**src/rtl/gb_timer_pkg.sv**
```systemverilog
// Shared types and constants for the DMG timer block.
// Register addresses, TAC rate select and FSM state encoding.
package gb_timer_pkg;

    localparam logic [15:0] DIV_ADDR  = 16'hFF04;
    localparam logic [15:0] TIMA_ADDR = 16'hFF05;
    localparam logic [15:0] TMA_ADDR  = 16'hFF06;
    localparam logic [15:0] TAC_ADDR  = 16'hFF07;
    localparam int          OVF_DELAY = 4;

    typedef enum logic [1:0] {
        SEL_4096   = 2'b00,
        SEL_262144 = 2'b01,
        SEL_65536  = 2'b10,
        SEL_16384  = 2'b11
    } tac_sel_t;

    typedef enum logic [1:0] {
        RUN      = 2'd0,
        OVF_WAIT = 2'd1,
        RELOAD   = 2'd2
    } timer_state_t;

    function automatic logic div_tap(
        input logic [15:0] d,
        input tac_sel_t    s
    );
        logic b;
        case (s)
            SEL_4096:   b = d[9];
            SEL_262144: b = d[3];
            SEL_65536:  b = d[5];
            SEL_16384:  b = d[7];
            default:    b = 1'b0;
        endcase
        return b;
    endfunction

endpackage

```
**src/rtl/gb_timer_div.sv**
```systemverilog
// 16-bit system divider with TAC tap mux and falling-edge detect.
// Edge detect is on the gated tick, so DIV/TAC writes can glitch TIMA.
module gb_timer_div
    import gb_timer_pkg::*;
(
    input  logic       clk,
    input  logic       rst,
    input  logic       div_clr,
    input  logic [2:0] tac,
    output logic [7:0] div_hi,
    output logic       inc_pulse
);

    logic [15:0] div_cnt;
    logic        tick_sig;
    logic        tick_q;

    always_comb begin
        tick_sig = tac[2] & div_tap(div_cnt, tac_sel_t'(tac[1:0]));
    end

    always_ff @(posedge clk) begin
        if (rst) begin
            div_cnt <= 16'h0000;
            tick_q  <= 1'b0;
        end else begin
            div_cnt <= div_clr ? 16'h0000 : div_cnt + 16'd1;
            tick_q  <= tick_sig;
        end
    end

    assign div_hi    = div_cnt[15:8];
    assign inc_pulse = tick_q & ~tick_sig;

endmodule

```
**src/rtl/gb_timer.sv**
```systemverilog
// DMG timer: DIV/TIMA/TMA/TAC registers at FF04-FF07 and overflow FSM.
// TIMA overflow holds 00 for a few cycles before reloading from TMA.
module gb_timer
    import gb_timer_pkg::*;
(
    input  logic        clk,
    input  logic        rst,
    input  logic [15:0] addr,
    input  logic [7:0]  wdata,
    input  logic        wr_en,
    input  logic        rd_en,
    output logic [7:0]  rdata,
    output logic        sel_hit,
    output logic        irq_timer
);

    localparam logic [1:0] CNT_LAST = 2'(OVF_DELAY - 1);

    timer_state_t state;
    logic [1:0]   cnt;
    logic [7:0]   tima;
    logic [7:0]   tma;
    logic [2:0]   tac;
    logic [7:0]   div_hi;
    logic         inc_pulse;

    logic hit_div, hit_tima, hit_tma, hit_tac, hit_any;
    logic wr_div, wr_tima, wr_tma, wr_tac;
    logic [7:0] rd_mux;

    assign hit_div  = (addr == DIV_ADDR);
    assign hit_tima = (addr == TIMA_ADDR);
    assign hit_tma  = (addr == TMA_ADDR);
    assign hit_tac  = (addr == TAC_ADDR);
    assign hit_any  = hit_div | hit_tima | hit_tma | hit_tac;

    assign wr_div  = wr_en & hit_div;
    assign wr_tima = wr_en & hit_tima;
    assign wr_tma  = wr_en & hit_tma;
    assign wr_tac  = wr_en & hit_tac;

    gb_timer_div u_div (
        .clk       (clk),
        .rst       (rst),
        .div_clr   (wr_div),
        .tac       (tac),
        .div_hi    (div_hi),
        .inc_pulse (inc_pulse)
    );

    always_comb begin
        rd_mux = 8'hFF;
        unique case (1'b1)
            hit_div:  rd_mux = div_hi;
            hit_tima: rd_mux = tima;
            hit_tma:  rd_mux = tma;
            hit_tac:  rd_mux = {5'b11111, tac};
            default:  rd_mux = 8'hFF;
        endcase
    end

    always_ff @(posedge clk) begin
        if (rst) begin
            rdata   <= 8'h00;
            sel_hit <= 1'b0;
        end else begin
            if (rd_en) begin
                rdata <= rd_mux;
            end
            sel_hit <= rd_en & hit_any;
        end
    end

    always_ff @(posedge clk) begin
        if (rst) begin
            tma <= 8'h00;
            tac <= 3'b000;
        end else begin
            if (wr_tma) tma <= wdata;
            if (wr_tac) tac <= wdata[2:0];
        end
    end

    // Ticks are dropped outside RUN; a TIMA write beats a same-cycle tick.
    always_ff @(posedge clk) begin
        if (rst) begin
            state <= RUN;
            cnt   <= 2'd0;
            tima  <= 8'h00;
        end else begin
            case (state)
                RUN: begin
                    if (wr_tima) begin
                        tima <= wdata;
                    end else if (inc_pulse) begin
                        if (tima == 8'hFF) begin
                            tima  <= 8'h00;
                            cnt   <= 2'd0;
                            state <= OVF_WAIT;
                        end else begin
                            tima <= tima + 8'd1;
                        end
                    end
                end
                OVF_WAIT: begin
                    if (wr_tima) begin
                        tima  <= wdata;
                        state <= RUN;
                    end else begin
                        cnt <= cnt + 2'd1;
                        if (cnt == CNT_LAST) begin
                            state <= RELOAD;
                        end
                    end
                end
                RELOAD: begin
                    tima  <= wr_tma ? wdata : tma;
                    state <= RUN;
                end
                default: state <= RUN;
            endcase
        end
    end

    assign irq_timer = (state == RELOAD);

endmodule
```
**config.mk**
```make
export PLATFORM = asap7
export DESIGN_NAME = gb_timer
export DESIGN_NICKNAME = d
export VERILOG_FILES = /design/src/rtl/gb_timer_pkg.sv /design/src/rtl/gb_timer_div.sv /design/src/rtl/gb_timer.sv
export SDC_FILE = /design/constraint.sdc
export NUM_CORES = 1
export LEC_CHECK = 0
export ABC_AREA = 1
export BUFFER_PORTS_ARGS = -buffer_cell BUFx3_ASAP7_75t_R
export CAP_MARGIN = 30
export CORE_ASPECT_RATIO = 0.8
export CORE_MARGIN = 0.5
export CORE_UTILIZATION = 60
export CORNER = TC
export DETAILED_ROUTE_END_ITERATION = 8
export PLACE_DENSITY = 0.82
export SKIP_CTS_REPAIR_TIMING = 1
export SYNTH_ARGS = -nofsm -noshare
export SYNTH_HDL_FRONTEND = slang
export SYNTH_SLANG_ARGS = --single-unit
```
**constraint.sdc**
```tcl
# times in ps, capacitances in fF
create_clock -name clk -period 340 [get_ports clk]
set_input_delay 68 -clock clk [delete_from_list [all_inputs] [get_ports clk]]
set_output_delay 68 -clock clk [all_outputs]
set_load 2 [all_outputs]
```
Yosys cells after proc, flatten, opt, wreduce, memory -nomap -nowiden
Cells that the tools add are included.
{ "classes": {"eq_ne": 18, "bitwise": 11, "muxes": 19, "reduce_logical": 8, "add_sub_neg": 3} }
{ "ops": {"columns": ["operator", "count"], "rows": [
  ["equality test 16 bit (second input constant)", 4],
  ["two-way mux 8 bit", 5],
  ["one-hot mux 8 bit (4 select lines)", 1],
  ["one-hot mux 8 bit (3 select lines)", 1],
  ["two-way mux 2 bit", 9],
  ["adder 16 x 1 -> 16 bit (second input constant)", 1],
  ["inequality test 2 bit (second input constant)", 5],
  ["adder 8 x 1 -> 8 bit (second input constant)", 1],
  ["equality test 2 bit (second input constant)", 4],
  ["equality test 8 bit (second input constant)", 1],
  ["one-hot mux 2 bit (2 select lines)", 2],
  ["bitwise AND 1 bit", 7],
  ["inequality test 3 bit (second input constant)", 2],
  ["AND reduction 5 bit", 1],
  ["equality test 2 x 1 -> 1 bit (second input constant)", 2],
  ["logical NOT 2 bit", 2],
  ["one-hot mux 1 bit (4 select lines)", 1],
  ["AND reduction 4 bit", 1],
  ["OR 1 bit", 3],
  ["AND reduction 3 bit", 1],
  ["nonzero test 3 bit", 1],
  ["adder 2 x 1 -> 2 bit (second input constant)", 1],
  ["nonzero test 2 bit", 1],
  ["OR reduction 2 bit", 1],
  ["inverter 1 bit", 1]
]} }
{ "word_totals": {"regBits": 49, "out_inout_bits": 10} }

Longest topological paths before layout
Gate-level depths: netlist (run 1).
{ "logic_depth": {"depth_word": 8, "ltp_mapped": 11} }

Cells and area by module
From an unflattened synthesis (run 1), not the netlist that was laid out.
{ "hier_totals": {"hier_cells": 458, "area_unflattened_um2": 51.876} }
{ "modules_own_cells": {"columns": ["module", "area_each_um2", "seq_area_each_um2", "n_inst", "cells_each"], "rows": [
  ["gb_timer", 37.369, 9.331, 1, 335],
  ["gb_timer_div", 14.507, 4.957, 1, 123]
]} }

Worst setup path before layout (run 1)
OpenSTA, ideal clock, no wires.
{ "synth_timing": {"path_type": "input -> register", "startpoint": "in addr[14]", "endpoint": "reg tima[0]", "setup_time_ps": 20.9, "setup_slack_ps": 60.4, "n_path_buf": 0, "t_arrival_ps": 258.7, "cell_stages": 9, "path_cell_list": "NAND2x2 NOR2x2 NAND2x2 NOR3x2 AOI21x1 NAND2x2 INVx5 NOR2x1 AOI21x1"} }
{ "synth_via": {"elab_chain_len": 4} }
{ "synth_rtl": {"columns": ["element", "line_no", "text"], "rows": [
  ["start: declaration", "gb_timer.sv:8", "input logic [15:0] addr,"],
  ["equality test 16 bit (on tied branches)", "gb_timer.sv:32, gb_timer.sv:33", null],
  ["bitwise AND 1 bit (on tied branches)", "gb_timer.sv:38, gb_timer.sv:39", null],
  ["inequality test 3 bit (no line) (tied with other cells)", null, null],
  ["AND reduction 3 bit (no line) or one-hot mux 8 bit (3 select lines) (tied branches)", null, null],
  ["end signal: assignment", "gb_timer.sv:94", "tima <= wdata;"],
  ["end signal: assignment", "gb_timer.sv:101", "tima <= tima + 8'd1;"],
  ["end signal: assignment", "gb_timer.sv:107", "tima <= wdata;"],
  ["end: declaration", "gb_timer.sv:21", "logic [7:0] tima;"]
]} }
Several ways; a longest one is shown, not always the timed one.
A chain may end at the register's enable or synchronous reset.

Worst setup path in the final report (run 1)
{ "layout_timing": {"startpoint": "reg state[0]", "endpoint": "out irq_timer"} }
{ "layout_via": {"elab_chain_len": 1} }
{ "layout_rtl": {"columns": ["element", "line_no", "text"], "rows": [
  ["start: declaration", "gb_timer.sv:19", "timer_state_t state;"],
  ["start signal: assignment", "gb_timer.sv:87", "state <= RUN;"],
  ["start signal: assignment", "gb_timer.sv:99", "state <= OVF_WAIT;"],
  ["start signal: assignment", "gb_timer.sv:108", "state <= RUN;"],
  ["equality test 2 bit", "gb_timer.sv:125", "assign irq_timer = (state == RELOAD);"],
  ["end: declaration", "gb_timer.sv:14", "output logic irq_timer"]
]} }
Every way passes these cells.

==> results of run 1 <==
## sequential cells by signal, indices dropped and copies added, names as in the netlist
| name | cells |
|---|---|
| cnt | 2 |
| sel_hit | 1 |
| u_div.tick_q | 1 |
| state | 2 |
| tima | 8 |
| rdata | 8 |
| tac | 3 |
| u_div.div_cnt | 16 |
| tma | 8 |
## stage by stage
step	cells	hold slack (ps)	total power [mW]	setup slack, ps
floorplan	398	63.6	0.199	60.4
global placement	486	65.8	0.213	28.8
detailed placement	486	66.7	0.213	22.4
CTS	494	22.7	0.318	23.7
global route	494	19.8	0.324	14.1
finish	494	23.6	0.318	22.7
## final timing paths
check                                endpoint  slack, ps  depth (start not counted)                         from
setup / recovery                    irq_timer         23                          3        state[0]$_SDFFE_PP0P_
hold / removal            tac[2]$_SDFFE_PP0P_         24                          3                     wdata[2]
hold reg to reg   u_div.div_cnt[8]$_SDFF_PP0_         65                          2  u_div.div_cnt[8]$_SDFF_PP0_
setup reg to reg         tima[6]$_SDFFE_PP0P_         38                          9          tac[0]$_SDFFE_PP0P_
## Yosys cell counts (2+ instances only)
master	number	area share (%)
AND2x2_ASAP7_75t_R	19	3.4
AND3x1_ASAP7_75t_R	19	3.4
AND4x1_ASAP7_75t_R	3	0.62
AO21x1_ASAP7_75t_R	21	3.7
AOI21x1_ASAP7_75t_R	54	13
AOI22x1_ASAP7_75t_R	4	1.2
BUFx2_ASAP7_75t_R	5	0.74
BUFx3_ASAP7_75t_R	2	0.36
BUFx6f_ASAP7_75t_R	3	0.89
DFFHQNx1_ASAP7_75t_R	49	29
INVx1_ASAP7_75t_R	52	4.6
INVx2_ASAP7_75t_R	6	0.71
NAND2x1_ASAP7_75t_R	30	5.3
NAND2x2_ASAP7_75t_R	12	3.6
NAND3x1_ASAP7_75t_R	12	3.9
NAND3x2_ASAP7_75t_R	2	1.2
NOR2x1_ASAP7_75t_R	39	6.9
NOR2x2_ASAP7_75t_R	6	1.8
OA21x2_ASAP7_75t_R	3	0.62
OAI21x1_ASAP7_75t_R	26	6.2
OAI22x1_ASAP7_75t_R	10	3.0
OR2x2_ASAP7_75t_R	2	0.36
OR3x1_ASAP7_75t_R	3	0.53
XOR2x2_ASAP7_75t_R	9	2.9
## layout make-up
cell class | count | area (sq um)
Clock buffer | 6 | 0.802
Sequential cell | 49 | 14.3
Multi-Input combinational cell | 278 | 30.9
Fill cell | 444 | 24.1
Inverter | 59 | 2.73
Tap cell | 58 | 1.69
Clock inverter | 2 | 0.423
Timing Repair Buffer | 42 | 3.67
## worst register-to-register path: cells and delay by family (launching register included)
kind,cells,stage delay [ps]
flops,1,86
compound gates,2,35
simple gates,5,125
buf+inv,2,43
## layer usage
layer | part of all wire [%] | GRT usage (%) | vias to the layer above
M4 | 8.7 | 2.93 | 16
M2 | 42 | 26.3 | 1807
M5 | 0.95 | 1.61 | 0
M1 | - | - | 1372
M7 | 0 | 0 | -
M3 | 48 | 22.0 | 183
M6 | 0 | 0 | 0
## kinds of logic (layout without fill, tap and decap cells)
kind of cell / count (synthesis) / after routing / share of synthesized area (%)
AO/OA/AOI/OAI: 119 / 119 / 27.9
XOR/XNOR: 10 / 10 / 3.26
AND/OR/NAND/NOR: 149 / 149 / 31.8
flip-flops: 49 / 49 / 29.1
buffers and inverters: 71 / 109 / 7.98
## report_power, final
| part | total, mW | leakage (nW) | switching, mW | internal (mW) |
|---|---|---|---|---|
| combinational | 0.0317 | 37.3 | 0.0175 | 0.0142 |
| sequential | 0.174 | 10.8 | 0.00246 | 0.171 |
| clock | 0.112 | 1.33 | 0.0634 | 0.0486 |
| total | 0.318 | 49.5 | 0.0834 | 0.234 |
==> results.md, run 1 <==
- The delay contributed by the slowest stage of the critical path is 86 ps.
- The average footprint of a synthesized cell is 0.123 sq um.
- The clock-pin slew of the registers on the worst-case setup and hold paths is 54 ps.
- The total area inside the core boundary comes to 78.6 sq um.
- The height of the die is 9.09 um.
- The final layout contains 463 nets.
- Derived from the worst setup path, the maximum achievable clock frequency is 3150 MHz.
- The number of distinct library cell variants in the gate-level netlist after synthesis is 31.
- The async set or reset register ratio after synthesis is 0%.
- From synthesis to final layout, the design area changed by 11.0%.
- Clock tree synthesis selected as its root buffer the cell BUFx2_ASAP7_75t_R.
- The first global-routing pass estimated 1410 um of wire.
- The total placed instance area is 53.3 sq um.
- Wires add up to 838 um.
- The flow ran to the end, and the final reports show no timing, DRC or antenna violations.
- The global-route congestion overflow total is 0.
- The final count of hold timing violations came to 0.
- The count of buffering cells on the critical path with inverters included is 2.
- At the pin with the least slew margin, the transition time is 107 ps.
- The number of standard cells after synthesis is 398.
- The CTS tree is built.
- The full die area is 101 sq um.
- Setup repair after global routing left no endpoint under its margin.
- In the routed design, unresolved DRC markers number 0.
- The synthesized netlist net count is 426.
- The proportion of layout cells with a drive suffix above 1 is 25.9%.
- The number of global-route vias before repair is 3,163.
- The maximum vdd drop is 3200 uV.
- The H-tree was split into 2 levels.
- The most used flip-flop cell after synthesis is DFFHQNx1_ASAP7_75t_R.
- The count of buffers added on input and output ports is 37.
- The congestion estimate from routability-driven global placement came to 0.571.
- The final setup violation count is 0.
- STA puts the critical path data arrival time at 249 ps.
- The HPWL after detailed placement is 672 um.
- The required arrival time at the worst endpoint is 272 ps.
- The number of warning messages in the yosys log is 1.
- Once detail routing completed, the nets flagged for antenna violations numbered 0.
- The period utilization is 93.3%.
- The number of max-slew violations in the final report is 0.
- Summed over all cells, the static leakage comes to 49.5 nW.
- STA classifies the critical path startpoint as a register.
- STA classifies the critical path endpoint as an output pin.
- TritonCTS created 5 clock buffers.
- The cell family contributing the most delay on the critical path is flip-flops.
- Entering global routing, the biggest net connects 21 pins.
- The initial cell density of the core is 62.5%.
- The final setup skew is 7.25 ps.
- The vias per cell is 6.84.
- Among all stages on the critical path, the largest delay is contributed by DFFHQNx1_ASAP7_75t_R.
- After detailed routing, the wire length on M2 is 353 um.
- The first routing iteration left 77 violations.
- The post-route minimum period is 317 ps.
- The max-capacitance violation count is 0.
- The maximum fanout count along the critical path is 9.
- The clock insertion delay at the later pin of the skew report is 61 ps.
- Counting along the longest clock path gives a buffer depth of 2.
- 38 I/O pins were placed.
- For this run, the register share of the synthesized area comes to 29.1%.
- In this run the power density over the cells is 5820 nW/um^2.
- The worst hold path belongs to the class in2reg.
- The top cell types in the final layout, fill and taps aside, are 54 x AOI21x1_ASAP7_75t_R, 52 x INVx1_ASAP7_75t_R, 49 x DFFHQNx1_ASAP7_75t_R.
- The repair_antennas step left the layout with diodes totalling 0.
- After routing, the total negative slack on setup checks comes to 0 ps.
- The pre-antenna-repair detailed-routing pass consisted of 2 iterations.
- The finished cells cover 54.5 sq um.
- The routed wire length on M3 is 402 um.
- The startpoint-to-endpoint class of the critical path is reg2out.
- The number of sinks driven by the clock tree is 49.
- Detailed routing placed a total of 73 um of wire on M4.
- The global router's overall resource usage is 11.0%.
- The die extent in x is 11.1 um.
- In this run the core area contains 29 standard-cell rows.
- The post-route core utilization is 69.4%.
- Dividing the detail-routed wire length by the instance count gives 1.70 um.
- In this run the tightest slew margin relative to its limit is 66.5%.
- The mapped cell area is 49.1 sq um.
- The most common cell after layout, fill and taps aside is AOI21x1_ASAP7_75t_R.
- The critical path goes through INVx2 > NOR2x2 > BUFx3.
- The number of synthesized register bits is 49.
- Across all layers, the routed design uses 3,378 vias.
Power figures use the tool's default switching activity.
==> inputs of run 2 (changes only) <==
--- a/config.mk
+++ b/config.mk
@@ -7,7 +7,6 @@
 export LEC_CHECK = 0
 export ABC_AREA = 1
 export BUFFER_PORTS_ARGS = -buffer_cell BUFx3_ASAP7_75t_R
-export CAP_MARGIN = 30
 export CORE_ASPECT_RATIO = 0.8
 export CORE_MARGIN = 0.5
 export CORE_UTILIZATION = 60
==> constraint.sdc (replaced) <==
# times in ps, capacitances in fF
create_clock -name clk -period 340 [get_ports clk]
set_input_delay 102 -clock clk [delete_from_list [all_inputs] [get_ports clk]]
set_output_delay 102 -clock clk [all_outputs]
set_load 2 [all_outputs]
==> results.md, run 2 (synthesis gave the netlist of run 1 again) <==
- The final count of hold timing violations is 0.
- The final layout contains 472 nets.
- The top cell types in the final layout, fill and taps aside, are 54 x AOI21x1_ASAP7_75t_R, 52 x INVx1_ASAP7_75t_R, 48 x DFFHQNx1_ASAP7_75t_R, 48 x BUFx3_ASAP7_75t_R, 39 x NOR2x1_ASAP7_75t_R.
- The final layout contains routed wiring with a total length of 826 um.
- The worst pin sits at a relative slew slack of 68.6%.
- The wire length of the first global-routing pass is 1410 um.
- The total via count in the routed design is 3,371.
- The min-delay analysis places its worst path in the category in2reg.
- For this run, the total global-route usage over all layers was measured as 11.0%.
- CTS built an H-tree with a depth of 2.
- Setup repair after global routing left no endpoint under its margin.
- The critical path ends at irq_timer.
- The critical path startpoint is state[0]$_SDFFE_PP0P_.
- The maximum buffer depth of the clock tree is 2.
- Setup slack on the critical path of the routed design comes to 9.30 ps.
- The HPWL after detailed placement is 691 um.
- The proportion of layout cells with a drive suffix above 1 is 27.6%.
- The number of sinks driven by the clock tree is 49.
- The number of buffers inserted by port buffering is 37.
- Compared with the post-synthesis result, the final layout area differs by 11.7%.
- Data on the critical path is required at its endpoint by 238 ps.
- The beginning of the worst register-to-register path is tac[0]$_SDFFE_PP0P_.
- The filler cells instantiated in the layout total 422.
- STA classifies the critical path startpoint as a register.
- In this run the core area contains 29 standard-cell rows.
- The critical path is of the reg2out type.
- The worst slack at placement is 2.36 ps.
- Max-cap violations in this run came to 0.
- The number of nets with antenna violations after detailed routing is 0.
- The number of global-route vias before repair is 3,175.
- The total placed instance area is 54.2 sq um.
- The cell at the root of the clock tree is BUFx2_ASAP7_75t_R.
- The design draws 287 uW.
- In this run the critical register-to-register path is captured at tima[2]$_SDFFE_PP0P_.
- For this run, the detailed router's first-pass iteration total came to 2.
- The number of max-slew violations in the final report is 0.
- The maximum fanout count along the critical path is 9.
- The core area is 78.6 sq um.
- VDD sags by at most 2150 uV.
- The height of the die is 9.09 um.
- Clock-pin slew was measured on the worst setup and hold paths at 48 ps.
- The CTS tree is built.
- For this run, the top clock speed supported by timing is 3020 MHz.
- Once the floorplan was initialized, standard cells occupied 62.5% of the core.
- The run finished with clean final reports.
- Counting flops per register, the top entry is u_div.div_cnt.
- Setup violations remaining at the end of the flow were counted as 0.
- The number of CTS-inserted buffers is 5.
- The top-level I/O count is 38.
- The vias per cell is 6.70.
- The power density of the placed cells is 5230 nW/um^2.
- Across the whole layout, storage elements account for 14.3 sq um.
- The full die area is 101 sq um.
- After layout, the worst path uses 97.3% of the clock period.
- The area of all placed cells without fillers is 54.9 sq um.
- In this run the register-to-register setup slack is 29 ps.
- The sort of element at the end of the critical path is an output pin.
- The number of cells in the finished layout apart from fillers is 503.
- In this run the static leakage power is 51.0 nW.
- For the worst flop-to-flop path, the logic depth is 9.
- The final setup skew is 8.08 ps.
- Clock latency on the worst-skew pair, taken at its later pin, is 62 ps.
- The number of remaining DRC errors is 0.
- The die extent in x is 11.1 um.
- The register with the most flip-flops in the layout has 16 of them.
- The measured slew at the worst slew-check pin is 101 ps.
- In this run, placement finished with an instance count of 494.
- The post-route minimum period is 331 ps.
- The placer's final routability congestion estimate is 0.557.
- The number of diodes added for antenna fixing is 0.
- The global-route congestion overflow total is 0.
- Entering global routing, the biggest net connects 17 pins.
- The multi-input combinational cells in the finished layout cover a total of 30.9 sq um.
- Dividing the detail-routed wire length by the instance count gives 1.64 um.
- At the worst endpoint, the arrival time is 229 ps.
- The library cell used most frequently in the layout, excluding fill and tap cells, is AOI21x1_ASAP7_75t_R.
- In this run, the number of DRC markers left after iteration 0 of detailed routing was 58.
==> run 2: cell count changes in the layout (fill, tap and decap cells not counted) <==
cell,delta
DFFHQNx1_ASAP7_75t_R,-1
BUFx24_ASAP7_75t_R,-1
BUFx6f_ASAP7_75t_R,+3
BUFx3_ASAP7_75t_R,+6
INVx6_ASAP7_75t_R,+1
INVx3_ASAP7_75t_R,+2
DFFHQNx2_ASAP7_75t_R,+1
CKINVDCx5p33_ASAP7_75t_R,-1
INVx5_ASAP7_75t_R,-1
==> run 2: cell type report <==
type	count	area share (%)
Clock buffer	5	0.664
Sequential cell	49	26.0
Tap cell	58	3.08
Timing Repair Buffer	51	8.44
Inverter	59	4.96
Multi-Input combinational cell	278	56.3
Clock inverter	3	0.478
==> run 2: worst min path at each step <==
stage | from | endpoint | slack, ps | cells past startpoint
detailed placement | rdata[5]$_SDFFE_PP0P_ | rdata[5]$_SDFFE_PP0P_ | 66 | 2
floorplan | u_div.div_cnt[15]$_SDFF_PP0_ | u_div.div_cnt[15]$_SDFF_PP0_ | 64 | 2
global route | rst | cnt[0]$_SDFFE_PP0P_ | 49 | 2
finish | rst | cnt[0]$_SDFFE_PP0P_ | 52 | 2
CTS | rst | cnt[0]$_SDFFE_PP0P_ | 53 | 2
global placement | rdata[7]$_SDFFE_PP0P_ | rdata[7]$_SDFFE_PP0P_ | 66 | 2
==> run 2: worst max-delay path, stage by stage (launching register included) <==
cell                  delay [ps]
DFFHQNx2_ASAP7_75t_R          77
INVx2_ASAP7_75t_R             30
NOR2x2_ASAP7_75t_R            31
BUFx3_ASAP7_75t_R             30
==> run 2: power breakdown <==
part / switching [mW] / internal [mW] / leakage [nW]
clock: 0.0612 / 0.0199 / 0.648
combinational: 0.0176 / 0.0148 / 39.5
sequential: 0.00238 / 0.171 / 10.9
total: 0.0811 / 0.206 / 51.0
==> run 2: through the flow <==
stage / util (%) / setup TNS [ps] / hold WS (ps)
3_5_place_dp: 68.9 / 0 / 66.0
6_report: 69.8 / 0 / 52.3
2_1_floorplan: - / 0 / 63.6
5_1_grt: 69.8 / 0 / 48.8
3_3_place_gp: 68.9 / 0 / 65.9
4_1_cts: 69.7 / -10.4 / 53.0
==> run 2: routing by layer <==
| layer | part of all wire, % | track usage [%] | routed length, um | vias to the layer above |
|---|---|---|---|---|
| M1 | - | - | - | 1390 |
| M2 | 42 | 26.3 | 348 | 1809 |
| M3 | 48 | 21.3 | 394 | 155 |
| M4 | 8.6 | 3.53 | 71 | 17 |
| M5 | 1.5 | 2.13 | 12 | 0 |
| M6 | 0 | 0 | 0 | 0 |
| M7 | 0 | 0 | 0 | - |
==> inputs of run 3 (changes only) <==
--- a/config.mk
+++ b/config.mk
@@ -7,9 +7,11 @@
 export LEC_CHECK = 0
 export ABC_AREA = 1
 export BUFFER_PORTS_ARGS = -buffer_cell BUFx3_ASAP7_75t_R
+export CELL_PAD_IN_SITES_DETAIL_PLACEMENT = 1
+export CELL_PAD_IN_SITES_GLOBAL_PLACEMENT = 1
 export CORE_ASPECT_RATIO = 0.8
 export CORE_MARGIN = 0.5
-export CORE_UTILIZATION = 60
+export CORE_UTILIZATION = 47
 export CORNER = TC
 export DETAILED_ROUTE_END_ITERATION = 8
 export PLACE_DENSITY = 0.82
==> constraint.sdc (replaced) <==
# times in ps, capacitances in fF
create_clock -name clk -period 340 [get_ports clk]
set_input_delay 34 -clock clk [delete_from_list [all_inputs] [get_ports clk]]
set_output_delay 34 -clock clk [all_outputs]
set_load 2 [all_outputs]
==> results.md, run 3 (synthesis gave the netlist of run 1 again) <==
- The total negative slack is 0 ps.
- The analysis attributes to cell leakage a power of 49.2 nW.
- The number of max-slew violations in the final report is 0.
- The cell at the root of the clock tree is BUFx4_ASAP7_75t_R.
- The worst setup path is captured at a register.
- The number of flip-flops in the largest register is 16.
- The final setup violation count is 0.
- The most critical setup path has its startpoint at tac[0]$_SDFFE_PP0P_.
- The area of the multi-input gates is 30.9 sq um.
- The vias per cell is 6.67.
- The clock insertion delay at the later pin of the skew report is 58 ps.
- The flow ran to the end, and the final reports show no timing, DRC or antenna violations.
- The end point of the critical path is tima[0]$_SDFFE_PP0P_.
- In this run the worst path has a maximum fanout of 9.
- Registers take 14.3 sq um.
- The top achievable clock speed is 3390 MHz.
- Of the available clock period, the critical path in the final layout requires 86.7%.
- The number of CTS-inserted buffers is 5.
- Setup repair after global routing left no endpoint under its margin.
- The core area is 101 sq um.
- The library cells used most frequently in the layout, excluding fill and tap cells, are 54 x AOI21x1_ASAP7_75t_R, 52 x INVx1_ASAP7_75t_R, 49 x DFFHQNx1_ASAP7_75t_R.
- For the worst setup path, the data required time is 388 ps.
- The register with the most flip-flops in the final layout is u_div.div_cnt.
- For this run, the slowest stage of the critical path takes 81 ps.
- The nature of the critical path startpoint is a register.
- Data arrives at the worst endpoint at 342 ps.
- The number of buffers inserted by port buffering is 37.
- The number of cells in the finished layout apart from fillers is 504.
- The slowest library cell on the worst path is DFFHQNx1_ASAP7_75t_R.
- The maximum number of pins on one net before global-route repair is 21.
- The proportion of layout cells with a drive suffix above 1 is 26.3%.
- The clock-pin slew of the registers on the worst-case setup and hold paths is 27 ps.
- The number of detailed-route iterations in the first pass is 3.
- After detailed routing, the number of remaining DRC violations is 0.
- 38 I/O pins were placed.
- The HPWL after detailed placement is 777 um.
- The depth of the most critical reg-to-reg path is 9.
- Compared with the post-synthesis result, the final layout area differs by 10.9%.
- The post-route minimum period is 295 ps.
- The global router's overall resource usage is 9.72%.
- The number of nets with antenna violations after detailed routing is 0.
- The maximum level of the CTS H-tree is 2.
- TritonCTS built the clock tree.
- In this run the critical register-to-register path is launched from tac[0]$_SDFFE_PP0P_.
- The number of DRC violations after detailed-routing iteration 0 is 47.
- The worst hold path belongs to the class in2reg.
- The aggregate routed wire length is 949 um.
- The power density of the placed cells is 5480 nW/um^2.
- The initial cell density of the core is 48.6%.
- Cells fill 54.0% of the core in the end.
- The wire length per cell is 1.88 um.
- The library cell used most frequently in the layout, excluding fill and tap cells, is AOI21x1_ASAP7_75t_R.
- The tool flagged a number of max-cap violations equal to 0.
- The endpoint identified for the worst register-to-register timing path is tima[0]$_SDFFE_PP0P_.
- Hold timing on the final database bottoms out at a slack of 2.23 ps.
- The die covers 126 sq um.
- The area of all placed cells without fillers is 54.5 sq um.
- The height of the die is 10.1 um.
- The total placed instance area is 53.5 sq um.
- The die extent in x is 12.4 um.
- The global-route congestion overflow total is 0.
- The normalized max-slew margin is 64.6%.
- The number of diodes added for antenna fixing is 0.
- The number of sinks driven by the clock tree is 49.
- The number of global-route vias before repair is 3,329.
- Walking the worst path, the cells encountered are INVx2 > NAND2x1 > AND2x2 > OAI21x1 > NAND3x2 > NAND2x2 > INVx5 > NOR2x1 > AOI21x1.
- The filler cells instantiated in the layout total 731.
- The worst register-to-register path has a setup slack of 45 ps.
- The maximum vdd drop is 1530 uV.
- The first global-routing pass estimated 1540 um of wire.
- The worst hold path passes through 3 cells.
- Once placement completed, the tool counted placed cells totaling 493.
- For the pin with the worst max-slew slack, the measured transition is 113 ps.
- The placer's final routability congestion estimate is 0.544.
- The setup path with the least slack is of type reg2reg.
- The total via count in the routed design is 3,362.
- Row generation in the floorplan step produced 33 rows.
- No sink is reached through more buffers than the 2 on the longest clock path.
- The number of nets in the finished design is 465.
- The final setup skew is 3.27 ps.
- The final count of hold timing violations is 0.
run 3: cell types whose count changed in the layout (fill, tap and decap cells not counted):
cell,change
BUFx3_ASAP7_75t_R,-8
BUFx4_ASAP7_75t_R,+5
BUFx6f_ASAP7_75t_R,-2
BUFx2_ASAP7_75t_R,-1
BUFx4f_ASAP7_75t_R,+1
DFFHQNx1_ASAP7_75t_R,+1
DFFHQNx2_ASAP7_75t_R,-1
INVx3_ASAP7_75t_R,-1
INVx6_ASAP7_75t_R,-1
run 3: critical path: cells and delay by family (launching register included):
kind,cells,cell delay (ps)
AOI/OAI and AO/OA,2,35
buffers and inverters,2,42
DFF,1,81
and+or+nand+nor,5,119
run 3: how the worst min path moves through the flow:
stage	end	from
after floorplan	tac[0]$_SDFFE_PP0P_	wdata[0]
after global placement	tac[0]$_SDFFE_PP0P_	wdata[0]
after detailed placement	tac[0]$_SDFFE_PP0P_	wdata[0]
after CTS	tac[0]$_SDFFE_PP0P_	wdata[0]
after global routing	tac[1]$_SDFFE_PP0P_	wdata[1]
final	tac[1]$_SDFFE_PP0P_	wdata[1]
run 3: area by class of cell:
type | instances | share of cell area (%)
Timing Repair Buffer | 44 | 7.09
Clock inverter | 1 | 0.134
Tap cell | 66 | 3.53
Sequential cell | 49 | 26.2
Clock buffer | 7 | 1.28
Inverter | 59 | 5.00
Multi-Input combinational cell | 278 | 56.8
run 3: metrics by stage:
stage                     power, mW  setup slack [ps]
after floorplan               0.199              64.2
after global placement        0.213              46.8
after detailed placement      0.214              44.3
after CTS                     0.300              46.1
after global routing          0.307              32.7
final                         0.299              45.2
run 3: report_power, final:
part	switching (mW)	total, mW	internal (mW)
sequential	0.00235	0.174	0.172
clock	0.0557	0.0920	0.0363
combinational	0.0180	0.0327	0.0147
total	0.0760	0.299	0.223
run 3: routing by layer:
layer	track usage (%)	wire (um)	share of wire, %
M2	23.5	423	45
M3	19.8	454	48
M4	2.39	52	5.5
M5	1.34	18	1.9
M6	0	0	0
M7	0	0	0
